==> src/rtl/floo_axis_vc_credit_ctrl.sv <==
// Per-VC credit flow control between the NoC/AXIS bridge and the serial link.
// Forwards beats only against remote credit; batches local FIFO pops into credit-return messages.
module floo_axis_vc_credit_ctrl #(
  parameter int unsigned NumCredits = 3,
  parameter int unsigned DataWidth  = 64,
  localparam int unsigned CntWidth  = $clog2(NumCredits + 1)
) (
  input  logic                  clk_i,
  input  logic                  rst_ni,
  input  logic                  in_valid_i,
  output logic                  in_ready_o,
  input  logic [DataWidth-1:0]  in_data_i,
  output logic                  out_valid_o,
  input  logic                  out_ready_i,
  output logic [DataWidth-1:0]  out_data_o,
  input  logic [1:0]            credit_rtn_i,
  input  logic [1:0]            consumed_i,
  output logic                  crd_valid_o,
  input  logic                  crd_ready_i,
  output logic                  crd_vc_o,
  output logic [CntWidth-1:0]   crd_count_o,
  output logic [2*CntWidth-1:0] credits_o,
  output logic                  overflow_o
);

  localparam int unsigned SumWidth = CntWidth + 1;
  localparam logic [SumWidth-1:0] MaxSum = SumWidth'(NumCredits);
  localparam logic [CntWidth-1:0] MaxCnt = CntWidth'(NumCredits);

  logic                 r_out_valid;
  logic [DataWidth-1:0] r_out_data;
  logic                 r_crd_valid;
  logic                 r_crd_vc;
  logic [CntWidth-1:0]  r_crd_count;
  logic                 r_rr;
  logic                 r_overflow;
  logic [CntWidth-1:0]  r_credit  [2];
  logic [CntWidth-1:0]  r_pending [2];

  logic                 w_vc;
  logic                 w_out_free;
  logic                 w_accept;
  logic                 w_crd_free;
  logic                 w_any_pend;
  logic                 w_crd_sel;
  logic                 w_crd_load;
  logic                 w_ovf_set;
  logic [SumWidth-1:0]  w_cred_sum [2];
  logic [SumWidth-1:0]  w_pend_sum [2];
  logic [CntWidth-1:0]  w_lat_amt  [2];
  logic [CntWidth-1:0]  w_credit_nxt  [2];
  logic [CntWidth-1:0]  w_pending_nxt [2];

  // Outgoing beat handshake: header bit selects the VC whose credit gates the beat
  assign w_vc       = in_data_i[DataWidth-1];
  assign w_out_free = !r_out_valid | out_ready_i;
  assign in_ready_o = w_out_free & (r_credit[w_vc] != '0);
  assign w_accept   = in_valid_i & in_ready_o;

  // Credit-return arbitration: single nonzero VC wins, otherwise round-robin
  assign w_crd_free = !r_crd_valid | crd_ready_i;
  assign w_any_pend = (r_pending[0] != '0) | (r_pending[1] != '0);
  assign w_crd_sel  = ((r_pending[0] != '0) && (r_pending[1] != '0)) ? r_rr
                                                                     : (r_pending[1] != '0);
  assign w_crd_load = w_crd_free & w_any_pend;

  // Saturating counter updates; any attempt to exceed the FIFO depth is flagged
  always_comb begin
    w_ovf_set = 1'b0;
    for (int v = 0; v < 2; v++) begin
      w_lat_amt[v]     = (w_crd_load && (w_crd_sel == 1'(v))) ? r_pending[v] : '0;
      w_cred_sum[v]    = SumWidth'(r_credit[v])
                       - SumWidth'(w_accept && (w_vc == 1'(v)))
                       + SumWidth'(credit_rtn_i[v]);
      w_pend_sum[v]    = SumWidth'(r_pending[v]) - SumWidth'(w_lat_amt[v])
                       + SumWidth'(consumed_i[v]);
      w_credit_nxt[v]  = CntWidth'(w_cred_sum[v]);
      w_pending_nxt[v] = CntWidth'(w_pend_sum[v]);
      if (w_cred_sum[v] > MaxSum) begin
        w_credit_nxt[v] = MaxCnt;
        w_ovf_set       = 1'b1;
      end
      if (w_pend_sum[v] > MaxSum) begin
        w_pending_nxt[v] = MaxCnt;
        w_ovf_set        = 1'b1;
      end
    end
  end

  always_ff @(posedge clk_i or negedge rst_ni) begin
    if (!rst_ni) begin
      r_out_valid <= 1'b0;
      r_out_data  <= '0;
      r_crd_valid <= 1'b0;
      r_crd_vc    <= 1'b0;
      r_crd_count <= '0;
      r_rr        <= 1'b0;
      r_overflow  <= 1'b0;
      for (int v = 0; v < 2; v++) begin
        r_credit[v]  <= MaxCnt;
        r_pending[v] <= '0;
      end
    end else begin
      if (w_accept) begin
        r_out_valid <= 1'b1;
        r_out_data  <= in_data_i;
      end else if (out_ready_i) begin
        r_out_valid <= 1'b0;
      end
      if (w_crd_load) begin
        r_crd_valid <= 1'b1;
        r_crd_vc    <= w_crd_sel;
        r_crd_count <= r_pending[w_crd_sel];
        r_rr        <= !w_crd_sel;
      end else if (w_crd_free) begin
        r_crd_valid <= 1'b0;
      end
      if (w_ovf_set) begin
        r_overflow <= 1'b1;
      end
      for (int v = 0; v < 2; v++) begin
        r_credit[v]  <= w_credit_nxt[v];
        r_pending[v] <= w_pending_nxt[v];
      end
    end
  end

  assign out_valid_o = r_out_valid;
  assign out_data_o  = r_out_data;
  assign crd_valid_o = r_crd_valid;
  assign crd_vc_o    = r_crd_vc;
  assign crd_count_o = r_crd_count;
  assign credits_o   = {r_credit[1], r_credit[0]};
  assign overflow_o  = r_overflow;

endmodule

==> config.mk <==
export PLATFORM = ihp-sg13g2
export DESIGN_NAME = floo_axis_vc_credit_ctrl
export DESIGN_NICKNAME = d
export VERILOG_FILES = /design/src/rtl/floo_axis_vc_credit_ctrl.sv
export SDC_FILE = /design/constraint.sdc
export NUM_CORES = 1
export LEC_CHECK = 0
export ABC_AREA = 1
export BUFFER_PORTS_ARGS = -buffer_cell sg13g2_buf_2
export CORE_ASPECT_RATIO = 0.7
export CORE_MARGIN = 20
export CORE_UTILIZATION = 45
export DETAILED_ROUTE_END_ITERATION = 12
export PLACE_DENSITY = 0.77
export SYNTH_ARGS = -nofsm -noshare
export SYNTH_HDL_FRONTEND = slang
export SYNTH_SLANG_ARGS = --single-unit
export TNS_END_PERCENT = 10
==> constraint.sdc <==
create_clock -name clk_i -period 2.2 [get_ports clk_i]
set_input_delay 0.44 -clock clk_i [delete_from_list [all_inputs] [get_ports clk_i]]
set_output_delay 0.44 -clock clk_i [all_outputs]
set_load 0.05 [all_outputs]
==> results of run 1 <==
worst reg2reg max path: cells and delay by family (launching register included):
family | cells | stage delay [ns]
buffers and inverters | 3 | 0.46
flip-flops | 1 | 0.18
multiplexers | 1 | 0.21
AND/OR/NAND/NOR | 3 | 0.28
how the worst min path moves through the flow:
stage,from,endpoint,slack (ns),cells past startpoint
2_1_floorplan,r_rr$_DFFE_PN0P_,r_rr$_DFFE_PN0P_,0.28,2
3_3_place_gp,crd_count_o[1]$_DFFE_PN0P_,crd_count_o[1]$_DFFE_PN0P_,0.28,2
3_5_place_dp,crd_count_o[1]$_DFFE_PN0P_,crd_count_o[1]$_DFFE_PN0P_,0.29,2
4_1_cts,credit_rtn_i[1],credits_o[3]$_DFF_PN1_,0.26,2
5_1_grt,credit_rtn_i[0],credits_o[1]$_DFF_PN1_,0.25,2
6_report,credit_rtn_i[1],credits_o[3]$_DFF_PN1_,0.27,2
cell usage in the layout (no fill, tap or decap):
master,netlist,routed
inv_1,16,17
a21oi_1,3,3
buf_8,6,17
a21o_1,2,2
nor2b_1,1,1
nand2b_1,3,3
nand4_1,3,3
nand2_1,19,19
mux2_1,63,63
nor3_2,1,1
nor2_1,9,9
buf_4,0,1
nor3_1,1,1
a22oi_1,3,3
inv_2,2,2
nand3_1,9,9
dfrbpq_1,79,79
buf_1,0,23
o21ai_1,6,6
buf_2,1,148
nand3b_1,2,2
power by group through the flow:
stage	registers, mW	clock network [mW]	logic [mW]
after floorplan	2.82	0	0.334
after global placement	2.42	0	1.06
after detailed placement	2.43	0	1.07
after CTS	2.41	0.918	1.08
after global routing	2.44	0.968	1.13
final	2.41	0.901	1.07
routing by layer:
layer	wire length, µm	part of all wire (%)
Metal4	111	0.91
Metal5	0	0
Metal2	5950	49
Metal3	6170	50
cell usage after synthesis:
| cell type | number |
|---|---|
| nor3_1 | 1 |
| inv_1 | 16 |
| buf_2 | 1 |
| nor2b_1 | 1 |
| a21oi_1 | 3 |
| buf_8 | 6 |
| nand3_1 | 9 |
| dfrbpq_1 | 79 |
| a22oi_1 | 3 |
| a21o_1 | 2 |
| nor2_1 | 9 |
| nand4_1 | 3 |
| o21ai_1 | 6 |
| nand2_1 | 19 |
| nand3b_1 | 2 |
| mux2_1 | 63 |
| nor3_2 | 1 |
| inv_2 | 2 |
| nand2b_1 | 3 |
state kept, by name, indices dropped and copies added, names as in the netlist:
| signal | cells |
|---|---|
| credits_o | 4 |
| crd_valid_o | 1 |
| out_data_o | 64 |
| r_pending | 4 |
| overflow_o | 1 |
| r_rr | 1 |
| crd_count_o | 2 |
| crd_vc_o | 1 |
| out_valid_o | 1 |
final cells by class:
type	instances	area share, %
flip-flops and latches	79	51.0
multi-input cells	125	22.2
repair buffers	172	20.2
clock buffers	17	5.16
inverters	18	1.34
clock inverters	1	0.0717
kinds of logic (layout without fill, tap and decap cells):
| family | Yosys count | after routing | synth area share, % |
|---|---|---|---|
| mux | 63 | 63 | 19.7 |
| flops | 79 | 79 | 66.6 |
| buf+inv | 25 | 208 | 4.34 |
| simple gates | 48 | 48 | 6.96 |
| compound gates | 14 | 14 | 2.40 |
==> impl_metrics.json, run 1 <==
{
  "status": "complete, but fails checks",
  "violations": "fanout limit",
  "hold_viol_final": 0,
  "crit_path_max_fanout": 4,
  "fin_crit_ns": 1.39,
  "remaining_drc_errors": 0,
  "crit_end": "in_ready_o",
  "ys_seq_area_share_pct": 66.6,
  "syn_to_final_growth_pct": 30.6,
  "yosysUniqueCellTypes": 19,
  "ys_warn_count": 1,
  "fin_skew_ns": 0.00471,
  "synth_top_cell_by_area": "dfrbpq_1",
  "grt.busiest_layer": "Metal2",
  "tritoncts": "done",
  "setup.worst_path.start": "credits_o[0]$_DFF_PN1_",
  "n_antenna_cell": 0,
  "arrival_ns": 0.95,
  "cp.depth": 4,
  "worstSkewPairLatency_ns": 0.33,
  "startpoint_type": "flip-flop",
  "cts_setup_buffers": 0,
  "drtIter0Drc": 114,
  "cp.required_ns": 1.76,
  "synth_area_per_cell_um2": 25.4,
  "via_per_inst": 5.49,
  "via_count": 2262,
  "netlist_top_cells_area": "dfrbpq_1 (67%), mux2_1 (20%), buf_8 (2.4%)",
  "power.internal_mw": 3.22,
  "register_area_um2": 3870,
  "drv_fanout": 1,
  "antenna_found_initial": 0,
  "rows": 24,
  "timing.final.max_slew_violations": 0,
  "wl_per_cell_um": 29.7,
  "fmax_mhz": 717,
  "firstDrtPassIters": 4,
  "reg2reg_to": "out_data_o[36]$_DFFE_PN0P_",
  "synth_area_um2": 5810,
  "root_buffer": "buf_4",
  "place_congestion": 0.567,
  "seqPwrFrac_pct": 55.1,
  "ff2ff_path_depth": 7,
  "whs_ns": 0.270,
  "htreeDepth": 4,
  "post-place-cells": 394,
  "numCtsBuffers": 17,
  "setup_violations": 0,
  "hp-class": "primary input to flip-flop",
  "cts_buffer_depth": 2,
  "drive_gt1_share_pct": 41.0,
  "total_power_mw": 4.38,
  "power.switching_mw": 1.16,
  "syn_inst": 229,
  "routed_wl_um": 12200,
  "cp_num_buf_inv": 2,
  "use_metal3_pct": 12.6,
  "clkPwrFrac_pct": 20.6,
  "max_stage_delay_ns": 0.19,
  "die_h_um": 135,
  "nets": 486,
  "synth_seq_cells": 79,
  "fin_util_pct": 61.8,
  "core_um2": 12300,
  "use_metal2_pct": 15.9,
  "io_buffers": 147,
  "grt_use_metal4_pct": 0,
  "ant_nets": 0,
  "grt_pass1_wl_um": 17900,
  "rsz0062_at_grt": "false",
  "dieArea_um2": 23700,
  "io_pins": 148,
  "postCtsHoldBufs": 0,
  "worst_slew_margin_rel_pct": 90.4,
  "nFillCells": 587,
  "place_ws_ns": 0.596,
  "grt_overflow": 0,
  "path_cells": "inv_2 -> nor3_1 -> nor2_1 -> buf_2",
  "die_x_um": 176,
  "taps": 0,
  "postLayoutCellArea_um2": 7590,
  "place_hpwl_um": 10100,
  "grt_pass1_vias": 2503,
  "cap_violations": 0,
  "end_kind": "output pin",
  "multi_input_area_um2": 1690,
  "yosysTopAreaCellShare_pct": 66.6,
  "min_period_over_period_pct": 63.4,
  "swShare_pct": 26.4,
  "syn_nets": 302,
  "ctsResizeCount": 0,
  "clock_sinks": 79,
  "p_per_area_nw_per_um2": 577,
  "dpl_cell_area_um2": 7190,
  "r2r_setup_slack_ns": 0.95,
  "setup_ws_ns": 0.805,
  "p_leak_nw": 355,
  "p_comb_share_pct": 24.4,
  "reg2reg_from": "out_valid_o$_DFFE_PN0P_",
  "peakVddDrop_mv": 5.32,
  "critPathKind": "flip-flop to output pin",
  "clkSlewWorstSetupHoldPaths_ns": 0.03,
  "crit_family": "simple AND/OR/NAND/NOR gates",
  "max_slew.worst_pin.slew_ns": 0.242,
  "track_usage_pct": 7.01,
  "grt_max_degree": 17,
  "crit_slowest_cell": "dfrbpq_1",
  "fin_setup_tns_ns": 0,
  "initial_core_util_pct": 47.3,
  "fin_cells": 412
}
Power figures use the tool's default switching activity.
==> run 2: changes to the inputs <==
==> constraint.sdc (replaced) <==
create_clock -name clk_i -period 1.45 [get_ports clk_i]
set_input_delay 0.29 -clock clk_i [delete_from_list [all_inputs] [get_ports clk_i]]
set_output_delay 0.29 -clock clk_i [all_outputs]
set_load 0.05 [all_outputs]
==> impl_metrics.json, run 2 (synthesis gave the netlist of run 1 again) <==
{
  "fin_skew_ns": 0.00243,
  "ff2ff_path_depth": 9,
  "cts_buffer_depth": 2,
  "setup.worst_path.start": "credits_o[0]$_DFF_PN1_",
  "worstSkewPairLatency_ns": 0.33,
  "arrival_ns": 0.95,
  "root_buffer": "buf_4",
  "tritoncts": "done",
  "cap_violations": 0,
  "startpoint_type": "flip-flop",
  "place_ws_ns": 0.160,
  "rsz0062_at_grt": "false",
  "timing.final.max_slew_violations": 0,
  "rows": 24,
  "htreeDepth": 4,
  "via_per_inst": 5.43,
  "status": "complete, but fails checks",
  "initial_core_util_pct": 47.3,
  "remaining_drc_errors": 0,
  "hold_viol_final": 0,
  "firstDrtPassIters": 4,
  "ctsResizeCount": 0,
  "p_leak_nw": 345,
  "holdPathStages": 2,
  "mostFrequentLayoutCells": "buf_2 (154), dfrbpq_1 (79), mux2_1 (63), buf_1 (21)",
  "clkSlewWorstSetupHoldPaths_ns": 0.04,
  "drv_fanout": 1,
  "place_congestion": 0.573,
  "largest_register_ffs": 64,
  "numCtsBuffers": 17,
  "hp-class": "primary input to flip-flop",
  "io_pins": 148,
  "end_kind": "output pin",
  "via_count": 2276,
  "grt_overflow": 0,
  "p_per_area_nw_per_um2": 868,
  "wl_per_cell_um": 29.0,
  "hp-start": "credit_rtn_i[1]",
  "total_power_mw": 6.67,
  "cts_setup_buffers": 0,
  "nFillCells": 612,
  "place_hpwl_um": 10300,
  "worst_slew_margin_rel_pct": 90.8,
  "postCtsHoldBufs": 0,
  "reg2reg_to": "overflow_o$_DFFE_PN0P_",
  "n_antenna_cell": 0,
  "clock_sinks": 79,
  "antenna_found_initial": 0,
  "setup_violations": 0,
  "cp.required_ns": 1.16,
  "drive_gt1_share_pct": 42.5,
  "die_h_um": 135,
  "max_slew.worst_pin.slew_ns": 0.230,
  "dieArea_um2": 23700,
  "r2r_setup_slack_ns": 0.33,
  "core_um2": 12300,
  "critPathKind": "flip-flop to output pin",
  "syn_to_final_growth_pct": 32.4,
  "routed_wl_um": 12200,
  "ant_nets": 0,
  "fin_crit_ns": 1.24,
  "fmax_mhz": 803,
  "grt_pass1_wl_um": 17900,
  "hold_end": "credits_o[3]$_DFF_PN1_",
  "peakVddDrop_mv": 7.26,
  "io_buffers": 147,
  "drtIter0Drc": 74,
  "setup_ws_ns": 0.205,
  "die_x_um": 176,
  "track_usage_pct": 7.04,
  "min_period_over_period_pct": 85.9,
  "crit_path_max_fanout": 4,
  "taps": 0,
  "reg2reg_from": "r_pending[1]$_DFF_PN0_",
  "grt_max_degree": 17,
  "nets": 493,
  "grt_pass1_vias": 2602,
  "violations": "fanout limit",
  "final_common_cell": "buf_2",
  "fin_setup_tns_ns": 0
}
## run 2: cell count changes in the layout (fill, tap and decap cells not counted), sizes merged
| cell | previous run | this run |
|---|---|---|
| buf | 189 | 196 |
## run 2: area by class of cell
| cell class | count | area, µm² | share of cell area, % |
|---|---|---|---|
| Sequential cell | 79 | 3870 | 50.3 |
| Multi-Input combinational cell | 125 | 1690 | 21.9 |
| Timing Repair Buffer | 179 | 1630 | 21.3 |
| Clock buffer | 17 | 392 | 5.10 |
| Inverter | 18 | 102 | 1.32 |
| Clock inverter | 1 | 5.44 | 0.0708 |
## run 2: per-layer routing
metal | up-vias | wire (µm) | part of all wire, % | GRT usage, %
Metal1 | 1234 | - | - | -
Metal2 | 1036 | 5950 | 49 | 15.5
Metal3 | 6 | 6210 | 51 | 12.9
Metal4 | 0 | 15 | 0.12 | 0
Metal5 | - | 0 | 0 | 0
## run 2: critical path, cell delays in order (launching register included)
cell	delay, ns
dfrbpq_1	0.20
inv_2	0.05
nor3_1	0.15
nor2_1	0.07
buf_2	0.15
## run 2: where the power goes
| group | switching (mW) | internal, mW |
|---|---|---|
| clock network | 0.538 | 0.832 |
| registers | 0.161 | 3.50 |
| logic | 1.07 | 0.575 |
## run 2: worst max path at each step
stage,end,slack (ns)
global placement,out_data_o[28]$_DFFE_PN0P_,0.19
floorplan,out_data_o[0]$_DFFE_PN0P_,0.34
finish,in_ready_o,0.21
detailed placement,out_data_o[18]$_DFFE_PN0P_,0.16
CTS,in_ready_o,0.18
global route,in_ready_o,0.13
## run 2: through the flow
stage	cell area [µm²]	hold WS, ns	util (%)	instances
2_1_floorplan	5810	0.282	-	229
3_3_place_gp	7290	0.282	59.4	401
3_5_place_dp	7290	0.287	59.4	401
4_1_cts	7690	0.108	62.6	419
5_1_grt	7690	0.106	62.6	419
6_report	7690	0.118	62.6	419
